===== src/rtl/pwm_capture.sv =====
// PWM receiver: synchronises pwm_in, detects edges and measures period (rise to rise)
// and high time (rise to fall) in clk cycles, with timeout on a missing edge.
module pwm_capture #(
  parameter int WIDTH       = 8,
  parameter int SYNC_STAGES = 2
) (
  input  logic             clk,
  input  logic             rst,
  input  logic             cap_en,
  input  logic             pwm_in,
  output logic [WIDTH-1:0] period_cycles,
  output logic [WIDTH-1:0] high_cycles,
  output logic             meas_valid,
  output logic             timeout,
  output logic             stuck_level,
  output logic             busy
);

  localparam logic [WIDTH-1:0] CNT_MAX = '1;

  typedef enum logic [1:0] {
    IDLE      = 2'd0,
    WAIT_RISE = 2'd1,
    MEAS_HIGH = 2'd2,
    MEAS_LOW  = 2'd3
  } state_t;

  state_t state, state_nxt;

  logic [SYNC_STAGES-1:0] sync_p0;
  logic                   s_in;
  logic                   s_d;
  logic                   rise_det;
  logic                   fall_det;
  logic                   edge_det;

  logic [WIDTH-1:0] cnt;
  logic [WIDTH-1:0] high_lat;

  logic cnt_clr;
  logic cnt_ld;
  logic cnt_inc;
  logic hi_latch;
  logic publish;
  logic to_fire;

  function automatic logic [WIDTH-1:0] sat_inc(input logic [WIDTH-1:0] v);
    return (v == CNT_MAX) ? v : v + WIDTH'(1);
  endfunction

  // Front end: synchroniser chain plus one delay flop for edge detection
  always_ff @(posedge clk) begin
    if (rst) begin
      sync_p0 <= '0;
      s_d     <= 1'b0;
    end else begin
      sync_p0 <= {sync_p0[SYNC_STAGES-2:0], pwm_in};
      s_d     <= s_in;
    end
  end

  assign s_in     = sync_p0[SYNC_STAGES-1];
  assign rise_det = s_in & ~s_d;
  assign fall_det = ~s_in & s_d;
  assign edge_det = rise_det | fall_det;

  always_ff @(posedge clk) begin
    if (rst) begin
      state <= IDLE;
    end else begin
      state <= state_nxt;
    end
  end

  // Disabling capture takes priority over every edge, so a partial measurement
  // in flight is abandoned rather than published.
  always_comb begin
    state_nxt = state;
    cnt_clr   = 1'b0;
    cnt_ld    = 1'b0;
    cnt_inc   = 1'b0;
    hi_latch  = 1'b0;
    publish   = 1'b0;
    to_fire   = 1'b0;
    if (!cap_en) begin
      state_nxt = IDLE;
      cnt_clr   = 1'b1;
    end else begin
      case (state)
        IDLE: begin
          cnt_clr   = 1'b1;
          state_nxt = WAIT_RISE;
        end
        WAIT_RISE: begin
          if (rise_det) begin
            cnt_ld    = 1'b1;
            state_nxt = MEAS_HIGH;
          end
        end
        MEAS_HIGH: begin
          if (fall_det) begin
            hi_latch  = 1'b1;
            cnt_inc   = 1'b1;
            state_nxt = MEAS_LOW;
          end else if (!edge_det && cnt == CNT_MAX) begin
            to_fire   = 1'b1;
            state_nxt = WAIT_RISE;
          end else begin
            cnt_inc = 1'b1;
          end
        end
        MEAS_LOW: begin
          // An edge landing on the saturated count still counts as a valid period.
          if (rise_det) begin
            publish   = 1'b1;
            cnt_ld    = 1'b1;
            state_nxt = MEAS_HIGH;
          end else if (!edge_det && cnt == CNT_MAX) begin
            to_fire   = 1'b1;
            state_nxt = WAIT_RISE;
          end else begin
            cnt_inc = 1'b1;
          end
        end
        default: begin
          state_nxt = IDLE;
          cnt_clr   = 1'b1;
        end
      endcase
    end
  end

  // Counter stage: cnt equals cycles elapsed since the last detected rise
  always_ff @(posedge clk) begin
    if (rst) begin
      cnt      <= '0;
      high_lat <= '0;
    end else begin
      if (cnt_clr) begin
        cnt <= '0;
      end else if (cnt_ld) begin
        cnt <= WIDTH'(1);
      end else if (cnt_inc) begin
        cnt <= sat_inc(cnt);
      end
      if (hi_latch) begin
        high_lat <= cnt;
      end
    end
  end

  // Output stage: registered results and one-cycle strobes
  always_ff @(posedge clk) begin
    if (rst) begin
      period_cycles <= '0;
      high_cycles   <= '0;
      meas_valid    <= 1'b0;
      timeout       <= 1'b0;
      stuck_level   <= 1'b0;
    end else begin
      meas_valid <= publish;
      timeout    <= to_fire;
      if (publish) begin
        period_cycles <= cnt;
        high_cycles   <= high_lat;
      end
      if (to_fire) begin
        stuck_level <= s_in;
      end
    end
  end

  assign busy = (state == MEAS_HIGH) || (state == MEAS_LOW);

endmodule

===== config.mk =====
export PLATFORM = asap7
export DESIGN_NAME = pwm_capture
export DESIGN_NICKNAME = d
export VERILOG_FILES = /design/src/rtl/pwm_capture.sv
export SDC_FILE = /design/constraint.sdc
export NUM_CORES = 1
export LEC_CHECK = 0
export BUFFER_PORTS_ARGS = -buffer_cell BUFx2_ASAP7_75t_R
export CORE_AREA = 1.2 1.2 8.2 8.4
export CORNER = TC
export DETAILED_ROUTE_END_ITERATION = 8
export DIE_AREA = 0 0 9.4 9.6
export GPL_ROUTABILITY_DRIVEN = 1
export GPL_TIMING_DRIVEN = 1
export PLACE_DENSITY_LB_ADDON = 0.08
export SLEW_MARGIN = 20
export SYNTH_ARGS = -nofsm -noshare
export SYNTH_HDL_FRONTEND = slang
export SYNTH_SLANG_ARGS = --single-unit
export TNS_END_PERCENT = 10

===== constraint.sdc =====
# times in ps, capacitances in fF
create_clock -name clk -period 250 [get_ports clk]
set_clock_uncertainty 10 [all_clocks]
set_input_delay 25 -clock clk [delete_from_list [all_inputs] [get_ports clk]]
set_output_delay 25 -clock clk [all_outputs]
set_load 0.5 [all_outputs]

Word level (Yosys, flattened, before mapping)
Cells that the tools add are included.
{ "word_totals": {"out_inout_bits": 20, "regBits": 40, "elab_cells": 64} }
{ "op_classes": {"mux": 28, "eq_ne": 6, "addsub": 1, "n_reduce_logical": 11, "n_bitwise": 7} }
{ "ops": {"columns": ["operator", "count"], "rows": [
  ["1-bit 2-to-1 mux", 21],
  ["8-bit by 1-bit adder with 8-bit output (second input constant)", 1],
  ["8-bit == test (second input constant)", 1],
  ["2-bit 2-to-1 mux", 4],
  ["2-bit case mux with 4 select lines", 1],
  ["2-bit OR reduction", 3],
  ["2-bit == test (second input constant)", 2],
  ["2-bit inequality test (second input constant)", 2],
  ["1-bit NOT", 4],
  ["1-bit case mux with 2 select lines", 2],
  ["2-bit AND reduction", 2],
  ["3-bit OR reduction", 1],
  ["1-bit bitwise AND", 2],
  ["2-bit by 1-bit == test with 1-bit output (second input constant)", 1],
  ["2-bit zero test", 1],
  ["2-bit nonzero test", 1],
  ["1-bit logical AND", 1],
  ["1-bit zero test", 1],
  ["1-bit logical OR", 1],
  ["1-bit OR", 1]
]} }

Longest topological paths before layout
Gate-level depths: netlist (run 1).
{ "depth": {"ltp_word": 11, "ltp_mapped": 7} }

Least setup slack after synthesis (run 1)
Ideal clock, no wire load.
{ "synth_path": {"path_type": "register -> register", "start": "register cnt[1]", "end": "register cnt[4]", "setup_ps": 20.1, "arrival_time_ps": 215.1, "synth_period_minus_slack_ps": 245.2, "stages_incl_launch_ff": 6, "slack_ps": 4.8, "n_path_buf": 0, "path_cell_list": "DFFHQNx1 > OR5x1 > NOR2x1 > OR4x2 > OAI21x1 > OA211x2"} }
{ "synth_between": {"elab_chain_cells": 7, "elab_cells_between_ends": 10, "classes_between": "1 x add/sub; 1 x eq/ne; 5 x mux; 1 x bitwise; 2 x reduce/logical"} }
{ "synth_rtl": {"columns": ["element", "line", "rtl"], "rows": [
  ["from (decl)", "37", "logic [WIDTH-1:0] cnt;"],
  ["from (signal assigned)", "144", "cnt <= sat_inc(cnt);"],
  ["8-bit == test", "48, 105, 118", null],
  ["1-bit logical AND", "105, 118", null],
  ["1-bit 2-to-1 mux", "105, 118", null],
  ["1-bit 2-to-1 mux (on tied branches)", "114, 101", null],
  ["1-bit case mux with 2 select lines", "89", "case (state)"],
  ["1-bit 2-to-1 mux", "85", "if (!cap_en) begin"],
  ["2-bit AND reduction (no line)", null, null]
]} }
Parallel ways exist; a longest one is shown, timed or not.
A chain may end at the register's enable or synchronous reset.

Worst setup path after layout (run 1)
{ "layout_path": {"start": "register state[1]", "end": "register cnt[4]"} }
{ "layout_between": {"elab_chain_cells": 5, "elab_cells_between_ends": 13, "classes_between": "3 x eq/ne; 6 x mux; 4 x reduce/logical"} }
{ "layout_rtl": {"columns": ["element", "line", "rtl"], "rows": [
  ["from (decl)", "28", "state_t state, state_nxt;"],
  ["from (signal assigned)", "71", "state <= state_nxt;"],
  ["2-bit == test / 2-bit by 1-bit == test with 1-bit output (equally long branches)", "89", null],
  ["2-bit OR reduction (no line)", null, null],
  ["1-bit 2-to-1 mux", null, null],
  ["1-bit 2-to-1 mux", "85", null],
  ["3-bit OR reduction (no line)", null, null]
]} }
Parallel ways exist; a longest one is shown, timed or not.

==> results of run 1 <==
## tightest hold or removal path: cells and delay by family
family	cells	cell delay, ps
buf+inv	2	38
compound gates	1	11
simple gates	1	16
## synth_stat cells (all sizes together)
| cell | n |
|---|---|
| AND3 | 4 |
| DFFHQN | 40 |
| AND2 | 7 |
| OAI21 | 3 |
| XNOR2 | 1 |
| OA211 | 30 |
| NAND2 | 13 |
| OR5 | 1 |
| AO21 | 18 |
| AND4 | 1 |
| BUF | 8 |
| OR2 | 2 |
| OR4 | 5 |
| NOR2 | 5 |
| INV | 43 |
| OR3 | 5 |
| AOI211 | 1 |
| OAI22 | 1 |
| XOR2 | 1 |
| NOR3 | 1 |
| OA21 | 1 |
## layer usage
metal  part of all wire (%)  global-route usage [%]  routed length [um]  up-vias
M1                        -                       -                   -      724
M2                       41                    13.6                 175      881
M3                       50                    12.5                 211       74
M4                      5.9                    2.09                  25       21
M5                      3.1                    2.22                  13        0
M6                        0                       0                   0        0
M7                        0                       0                   0        -
## power groups by stage
stage | clock network, mW | registers [mW] | logic, mW
final | 0.0992 | 0.189 | 0.0105
after global routing | 0.106 | 0.189 | 0.0110
after CTS | 0.100 | 0.189 | 0.0104
after detailed placement | 0 | 0.198 | 0.00909
after global placement | 0 | 0.198 | 0.00902
after floorplan | 0 | 0.198 | 0.00579
## worst max path at each step
| stage | cells after the start | end | from | slack (ps) |
|---|---|---|---|---|
| detailed placement | 5 | cnt[4] | state[0] | 2 |
| floorplan | 5 | cnt[4] | cnt[1] | 5 |
| global route | 4 | cnt[4] | state[1] | 0.2 |
| CTS | 4 | cnt[4] | state[1] | 3 |
| finish | 4 | cnt[4] | state[1] | 6 |
| global placement | 4 | cnt[4] | state[1] | 6 |
## through the flow
stage	instances	hold WS, ps	utilization [%]	cell area (um2)	total power [mW]
floorplan	191	10.5	-	24.8	0.204
global placement	276	34.0	59.5	28.9	0.207
detailed placement	276	34.3	59.5	28.9	0.207
CTS	289	6.11	61.6	29.9	0.300
global route	291	4.82	62.0	30.1	0.306
finish	291	7.27	62.0	30.1	0.299
## timing repair
item	CTS	global route
hold buffers	5	0
gates resized for setup	1	1
endpoints found under the setup margin	4	5
setup buffers	0	2
pin swaps	0	3
endpoints found under the hold margin	4	0
## logic make-up after synthesis
| group | Yosys count | synth area share [%] |
|---|---|---|
| AO/OA/AOI/OAI | 54 | 23.7 |
| buffers and inverters | 51 | 10.8 |
| AND/OR/NAND/NOR | 44 | 17.1 |
| flip-flops | 40 | 47.1 |
| XOR/XNOR | 2 | 1.35 |
## sequential cells by signal, indices dropped and copies added (netlist names)
name,flops
cnt,8
high_cycles,8
high_lat,8
period_cycles,8
state,2
sync_p0,2
meas_valid,1
s_d,1
stuck_level,1
timeout,1
## placed cells by master, fill, tap and decap left out, drive strengths merged, types with 2 or more instances in the layout
cell type	n
BUF	55
INV	44
DFFHQN	40
OA211	30
AO21	18
NAND2	13
AND2	7
NOR2	5
OR3	5
OR4	5
AND3	4
OAI21	3
OR2	2
## area by class of cell
class	count	area, um2	area share [%]
tap	52	1.52	5.04
timing repair buffer	48	3.85	12.8
clock inverter	1	0.0729	0.242
sequential	40	11.7	38.8
inverter	43	1.94	6.44
clock buffer	7	0.598	1.99
multi-input combinational	100	10.4	34.7
==> report_table.html, run 1 <==
<table>
<tr><th>Metric</th><th>Value</th></tr>
<tr><th colspan="2">Worst setup path</th></tr>
<tr><td>Sort of element at the start of the critical path</td><td>flop</td></tr>
<tr><td>Setup slack of the worst register-to-register path</td><td>slightly below 6 ps</td></tr>
<tr><td>Critical Path End Type</td><td>flop</td></tr>
<tr><td>Critical-path cell list</td><td>OR4x1 &gt; OR4x2 &gt; OAI21x1 &gt; OA211x2</td></tr>
<tr><td>Critical path required time</td><td>between 200 and 300 ps</td></tr>
<tr><td>Count of cells along the worst register-to-register path</td><td>4</td></tr>
<tr><td>Slowest CP cell</td><td>DFFHQNx2_ASAP7_75t_R</td></tr>
<tr><td>Endpoint of the worst-slack reg-to-reg timing path</td><td>cnt[4]</td></tr>
<tr><td>WP data arrival</td><td>between 200 and 300 ps</td></tr>
<tr><td>Max Fanout on Critical Path</td><td>5</td></tr>
<tr><td>Bufs and invs on worst path</td><td>0</td></tr>
<tr><td>Worst path max stage delay</td><td>between 70 and 80 ps</td></tr>
<tr><td>Crit Path Class</td><td>flop to flop</td></tr>
<tr><td>Top delay family on crit path</td><td>simple AND/OR/NAND/NOR gates</td></tr>
<tr><td>Reg2reg start</td><td>state[1]</td></tr>
<tr><th colspan="2">Clock network</th></tr>
<tr><td>Longest Clk Path Bufs</td><td>2</td></tr>
<tr><td>Clock transition at the registers of the reported paths</td><td>37 ps</td></tr>
<tr><td>Root Buffer Master</td><td>BUFx2_ASAP7_75t_R</td></tr>
<tr><td>Clock latency on the worst-skew pair</td><td>roughly 55 ps</td></tr>
<tr><td>Number of H-tree levels</td><td>2</td></tr>
<tr><td>TritonCTS buffer count</td><td>5</td></tr>
<tr><td>TritonCTS clock tree</td><td>done</td></tr>
<tr><td>Number of sinks driven by the clock tree</td><td>40</td></tr>
<tr><th colspan="2">Min path</th></tr>
<tr><td>Hold Path Class</td><td>input pin to flop</td></tr>
<tr><td>Beginning of the worst hold path</td><td>cap_en</td></tr>
<tr><td>Hold endpoint</td><td>state[0]</td></tr>
<tr><td>Number of cells on the worst hold path</td><td>4</td></tr>
<tr><th colspan="2">Global routing</th></tr>
<tr><td>First-pass GRT wire length</td><td>between 700 and 800 um</td></tr>
<tr><td>Pin count of the biggest net entering global routing</td><td>27</td></tr>
<tr><td>Number of global-route vias before repair</td><td>around 1,700</td></tr>
<tr><td>Overall overflow remaining after global route</td><td>0</td></tr>
<tr><td>Global router's overall resource usage</td><td>under 10%</td></tr>
<tr><th colspan="2">Timing</th></tr>
<tr><td>Peak Freq</td><td>roughly 4100 MHz</td></tr>
<tr><td>Worst max-slew margin expressed relative to the limit</td><td>roughly 83%</td></tr>
<tr><td>Setup repair after global routing missed its margin</td><td>false</td></tr>
<tr><td>Count of pins over their slew limit</td><td>0</td></tr>
<tr><td>Setup ws final</td><td>5.95 ps</td></tr>
<tr><td>Shortest period the worst path allows</td><td>244 ps</td></tr>
<tr><td>Setup TNS</td><td>0 ps</td></tr>
<tr><td>Fraction of the cycle the final worst path needs</td><td>97.6%</td></tr>
<tr><td>Count of endpoints failing hold in the final timing report</td><td>0</td></tr>
<tr><td>Final setup vio count</td><td>0</td></tr>
<tr><td>Least-Margin Pin Slew</td><td>about 53 ps</td></tr>
<tr><th colspan="2">Drt</th></tr>
<tr><td>Routed Wire Length</td><td>426 um</td></tr>
<tr><td>DRC violation count after routing</td><td>0</td></tr>
<tr><td>DRT antenna net count</td><td>0</td></tr>
<tr><td>Length of the first detailed-routing pass in iterations</td><td>4</td></tr>
<tr><td>Wire length per cell</td><td>1.46 um</td></tr>
<tr><td>Initial DRC Count</td><td>65</td></tr>
<tr><td>Routed via count</td><td>about 1,700</td></tr>
<tr><td>Vias/cell</td><td>5.84</td></tr>
<tr><th colspan="2">Floorplanning</th></tr>
<tr><td>Initial Util</td><td>roughly half</td></tr>
<tr><td>Number of placed I/O pins</td><td>24</td></tr>
<tr><td>Total Die Area</td><td>90.2 um2</td></tr>
<tr><td>Number of rows in the core area</td><td>26</td></tr>
<tr><td>Core area</td><td>approximately 49 um2</td></tr>
<tr><td>Die span in y</td><td>~9.6 um</td></tr>
<tr><td>Die extent in x</td><td>~9.4 um</td></tr>
<tr><th colspan="2">Status</th></tr>
<tr><td>Run status</td><td>finished, final reports clean</td></tr>
<tr><th colspan="2">Yosys</th></tr>
<tr><td>Portion of synthesized cell area occupied by the leading cell type</td><td>a little under half</td></tr>
<tr><td>Syn. warnings</td><td>1</td></tr>
<tr><td>Distinct cell type count of the synthesized netlist</td><td>28</td></tr>
<tr><td>Cell accounting for the most synthesized area</td><td>DFFHQNx1_ASAP7_75t_R</td></tr>
<tr><td>Combined area of all synthesized cells</td><td>24.8 um2</td></tr>
<tr><td>Total nets after synthesis</td><td>around 200</td></tr>
<tr><td>Total of flip-flops plus latches after synthesis</td><td>40</td></tr>
<tr><td>Part of the Yosys area used for sequential elements</td><td>between 40 and 50%</td></tr>
<tr><td>Cells taking the most area after synthesis</td><td>DFFHQNx1_ASAP7_75t_R 47%, OA211x2_ASAP7_75t_R 14%, INVx1_ASAP7_75t_R 7.2%</td></tr>
<tr><td>Post-Syn Instances</td><td>191</td></tr>
<tr><td>Syn avg cell area</td><td>about 0.13 um2</td></tr>
<tr><th colspan="2">Pwr</th></tr>
<tr><td>Comb power frac</td><td>about 3.5%</td></tr>
<tr><td>NetSw</td><td>around 70 uW</td></tr>
<tr><td>Internal power consumption</td><td>roughly 230 uW</td></tr>
<tr><td>Clock group share of total power</td><td>about a third</td></tr>
<tr><td>Portion of total power attributed to sequential cells</td><td>a little over three fifths</td></tr>
<tr><td>IR Drop Worst-Case VDD</td><td>around 2000 uV</td></tr>
<tr><td>Leakage power</td><td>about 32 nW</td></tr>
<tr><td>Power density relative to cell area</td><td>approximately 9900 nW/um2</td></tr>
<tr><td>Share of total power consumed by net switching</td><td>between 20% and 30%</td></tr>
<tr><th colspan="2">Placed design</th></tr>
<tr><td>Detailed Place HPWL</td><td>about 320 um</td></tr>
<tr><td>Placer congestion estimate</td><td>between 0.5 and 0.6</td></tr>
<tr><td>Worst slack after detailed placement</td><td>roughly 1.7 ps</td></tr>
<tr><td>Port buffer count</td><td>23</td></tr>
<tr><th colspan="2">Layout</th></tr>
<tr><td># fillers</td><td>between 200 and 300</td></tr>
<tr><td>NumNets Final</td><td>~240</td></tr>
<tr><td>Ratio of cells with drive above 1 in the final layout</td><td>roughly 44%</td></tr>
<tr><td>Layout area overhead</td><td>21.6%</td></tr>
<tr><td>Total inserted antenna cells</td><td>0</td></tr>
<tr><th colspan="2">Flow run</th></tr>
<tr><td>Number of violations of the max-capacitance limit</td><td>0</td></tr>
</table>
No activity file was read; power rests on OpenSTA's default activity.
==> run 2: changes to the inputs <==
--- a/config.mk
+++ b/config.mk
@@ -6,13 +6,14 @@
 export NUM_CORES = 1
 export LEC_CHECK = 0
 export BUFFER_PORTS_ARGS = -buffer_cell BUFx2_ASAP7_75t_R
-export CORE_AREA = 1.2 1.2 8.2 8.4
+export CORE_AREA = 1.2 1.2 8.1 8.3
 export CORNER = TC
+export CTS_BUF_LIST = BUFx4_ASAP7_75t_R BUFx8_ASAP7_75t_R
 export DETAILED_ROUTE_END_ITERATION = 8
-export DIE_AREA = 0 0 9.4 9.6
+export DIE_AREA = 0 0 9.3 9.5
 export GPL_ROUTABILITY_DRIVEN = 1
 export GPL_TIMING_DRIVEN = 1
-export PLACE_DENSITY_LB_ADDON = 0.08
+export PLACE_DENSITY = 0.78
 export SLEW_MARGIN = 20
 export SYNTH_ARGS = -nofsm -noshare
 export SYNTH_HDL_FRONTEND = slang
==> run 2 against run 1 <==
Against the previous run: count of clock-buffer cells in the layout down 2; utilization up 2.4 points; design area down 0.97%; final cell count down 2.1%; total power up 2.5%; sequential power about the same; sequential share of layout area up 0.33 points; setup slack worse by 2.3 ps; routed wire length down 4.0%; critical path depth unchanged; global-route usage down 0.31 points; combinational power about the same.
==> report_table.html, run 2 (same netlist as run 1, synthesis figures left out) <==
<table>
<tr><th>Metric</th><th>Value</th></tr>
<tr><th colspan="2">Status</th></tr>
<tr><td>Run status</td><td>finished, final reports clean</td></tr>
<tr><th colspan="2">Clock network</th></tr>
<tr><td>Number of sinks driven by the clock tree</td><td>40</td></tr>
<tr><td>Root Buffer Master</td><td>BUFx4_ASAP7_75t_R</td></tr>
<tr><td>Longest Clk Path Bufs</td><td>2</td></tr>
<tr><td>Clock transition at the registers of the reported paths</td><td>between 20 and 25 ps</td></tr>
<tr><td>Post-CTS setup-driven buffer insertion count</td><td>0</td></tr>
<tr><td>Clock latency on the worst-skew pair</td><td>57 ps</td></tr>
<tr><td>Number of H-tree levels</td><td>2</td></tr>
<tr><td>TritonCTS buffer count</td><td>5</td></tr>
<tr><td>TritonCTS clock tree</td><td>done</td></tr>
<tr><th colspan="2">Layout</th></tr>
<tr><td>Total inserted antenna cells</td><td>0</td></tr>
<tr><td>Final Non-Filler Cells</td><td>about 290</td></tr>
<tr><td>NumNets Final</td><td>between 200 and 250</td></tr>
<tr><td>Most common library cell in the layout ignoring fill and taps</td><td>INVx1_ASAP7_75t_R</td></tr>
<tr><td>Finished Cell Area</td><td>approximately 30 um2</td></tr>
<tr><td>Layout area overhead</td><td>20.4%</td></tr>
<tr><td>Most used cells in the layout excluding fill and tap cells</td><td>41 x INVx1_ASAP7_75t_R, 40 x DFFHQNx1_ASAP7_75t_R, 30 x OA211x2_ASAP7_75t_R</td></tr>
<tr><td>Ratio of cells with drive above 1 in the final layout</td><td>a little over two fifths</td></tr>
<tr><th colspan="2">Floorplanning</th></tr>
<tr><td>Number of rows in the core area</td><td>25</td></tr>
<tr><td>Number of placed I/O pins</td><td>24</td></tr>
<tr><td>Initial Util</td><td>between 50% and 60%</td></tr>
<tr><td>Die span in y</td><td>roughly 9.5 um</td></tr>
<tr><td>Core area</td><td>about 46 um2</td></tr>
<tr><td>Die extent in x</td><td>about 9.3 um</td></tr>
<tr><td>Total Die Area</td><td>~90 um2</td></tr>
<tr><th colspan="2">Global routing</th></tr>
<tr><td>Pin count of the biggest net entering global routing</td><td>25</td></tr>
<tr><td>Number of global-route vias before repair</td><td>1,553</td></tr>
<tr><td>Global router's overall resource usage</td><td>5.95%</td></tr>
<tr><td>Overall overflow remaining after global route</td><td>0</td></tr>
<tr><td>First-pass GRT wire length</td><td>approximately 670 um</td></tr>
<tr><th colspan="2">Placed design</th></tr>
<tr><td>Port buffer count</td><td>23</td></tr>
<tr><td>Placer congestion estimate</td><td>~0.50</td></tr>
<tr><td>Total placed instance area</td><td>28.7 um2</td></tr>
<tr><td>Detailed Place HPWL</td><td>305 um</td></tr>
<tr><td>Placed insts</td><td>273</td></tr>
<tr><th colspan="2">Drt</th></tr>
<tr><td>Vias/cell</td><td>approximately 5.9</td></tr>
<tr><td>M2 WL</td><td>about 180 um</td></tr>
<tr><td>Length of the first detailed-routing pass in iterations</td><td>3</td></tr>
<tr><td>DRC violation count after routing</td><td>0</td></tr>
<tr><td>Routed via count</td><td>around 1,700</td></tr>
<tr><td>Routed Wire Length</td><td>approximately 400 um</td></tr>
<tr><td>M4 routed WL</td><td>between 20 and 30 um</td></tr>
<tr><td>Wire length per cell</td><td>roughly 1.4 um</td></tr>
<tr><td>DRT antenna net count</td><td>0</td></tr>
<tr><td>Routed length on M3</td><td>~180 um</td></tr>
<tr><td>Initial DRC Count</td><td>72</td></tr>
<tr><th colspan="2">Pwr</th></tr>
<tr><td>Internal power consumption</td><td>approximately 230 uW</td></tr>
<tr><td>Portion of total power attributed to sequential cells</td><td>roughly 62%</td></tr>
<tr><td>Clock group share of total power</td><td>around a third</td></tr>
<tr><td>IR Drop Worst-Case VDD</td><td>2330 uV</td></tr>
<tr><td>Leakage power</td><td>a little over 30 nW</td></tr>
<tr><td>NetSw</td><td>a little over 70 uW</td></tr>
<tr><td>Share of total power consumed by net switching</td><td>roughly a quarter</td></tr>
<tr><td>Comb power frac</td><td>under 10%</td></tr>
<tr><td>Power density relative to cell area</td><td>between 10,000 and 15,000 nW/um2</td></tr>
<tr><td>Final Total Pwr</td><td>306 uW</td></tr>
<tr><th colspan="2">Timing</th></tr>
<tr><td>Fraction of the cycle the final worst path needs</td><td>a little under 100%</td></tr>
<tr><td>Worst max-slew margin expressed relative to the limit</td><td>approximately 80%</td></tr>
<tr><td>Final setup vio count</td><td>0</td></tr>
<tr><td>Count of pins over their slew limit</td><td>0</td></tr>
<tr><td>Least-Margin Pin Slew</td><td>57.3 ps</td></tr>
<tr><td>Peak Freq</td><td>between 4000 and 5000 MHz</td></tr>
<tr><td>Setup repair after global routing missed its margin</td><td>true</td></tr>
<tr><td>Setup TNS</td><td>0 ps</td></tr>
<tr><td>Count of endpoints failing hold in the final timing report</td><td>0</td></tr>
<tr><td>Shortest period the worst path allows</td><td>246 ps</td></tr>
<tr><th colspan="2">Flow run</th></tr>
<tr><td>Number of violations of the max-capacitance limit</td><td>0</td></tr>
<tr><th colspan="2">Worst setup path</th></tr>
<tr><td>Critical path required time</td><td>approximately 290 ps</td></tr>
<tr><td>Max Fanout on Critical Path</td><td>4</td></tr>
<tr><td>Crit Path Class</td><td>flop to flop</td></tr>
<tr><td>Critical Path End Type</td><td>flop</td></tr>
<tr><td>Sort of element at the start of the critical path</td><td>flop</td></tr>
<tr><td>WP data arrival</td><td>around 280 ps</td></tr>
<tr><th colspan="2">Min path</th></tr>
<tr><td>Hold Path Class</td><td>input pin to flop</td></tr>
</table>
==> run 2: cell types whose count changed in the layout (fill, tap and decap cells not counted), moves of 2 or more <==
cell	before	now
BUFx2_ASAP7_75t_R	33	27
BUFx3_ASAP7_75t_R	19	16
BUFx4_ASAP7_75t_R	0	5
BUFx4f_ASAP7_75t_R	2	0
==> run 2: final timing paths <==
kind,start,end,slack [ps],cells after the start
setup / recovery,state[1],cnt[4],4,4
hold / removal,rst,stuck_level,1,4
setup reg to reg,state[1],cnt[4],4,4
hold reg to reg,sync_p0[0],sync_p0[1],38,1
==> run 2: through the flow <==
| stage | utilization [%] | setup WS, ps | hold slack (ps) |
|---|---|---|---|
| after CTS | 64.3 | 0.548 | 0.947 |
| after floorplan | - | 4.78 | 10.5 |
| after global routing | 64.4 | -1.63 | 0.783 |
| after detailed placement | 62.0 | -4.43 | 34.2 |
| final | 64.4 | 3.70 | 1.42 |
| after global placement | 62.0 | -0.971 | 34.2 |
==> run 2: area by class of cell <==
class	instances	area, um2
Sequential cell	40	11.7
Timing Repair Buffer	44	3.51
Tap cell	50	1.46
Clock inverter	3	0.219
Inverter	43	1.94
Fill cell	242	16.5
Clock buffer	5	0.510
Multi-Input combinational cell	100	10.5
==> run 2: what timing repair did <==
action,4_1_cts,5_1_grt
setup endpoints to repair,16,18
endpoints found under the hold margin,4,0
pin swaps,0,2
resized for setup,1,1
hold buffers,4,0
==> run 2: per-layer routing <==
layer / vias up / track usage (%) / part of all wire, %
M1: 716 / - / -
M2: 877 / 13.5 / 44
M3: 80 / 10.9 / 45
M4: 22 / 1.69 / 6.1
M5: 0 / 2.96 / 4.6
M6: 0 / 0 / 0
M7: - / 0 / 0
==> run 2: power groups by stage <==
stage | sequential [mW] | clock (mW) | combinational [mW]
floorplan | 0.198 | 0 | 0.00579
global placement | 0.198 | 0 | 0.00920
detailed placement | 0.198 | 0 | 0.00929
CTS | 0.190 | 0.107 | 0.0104
global route | 0.190 | 0.111 | 0.0109
finish | 0.190 | 0.106 | 0.0104
==> run 2: critical path, stage by stage (launching register included) <==
cell	delay (ps)
DFFHQNx1_ASAP7_75t_R	74
OR4x1_ASAP7_75t_R	57
OR4x2_ASAP7_75t_R	54
OAI21x1_ASAP7_75t_R	14
OA211x2_ASAP7_75t_R	28
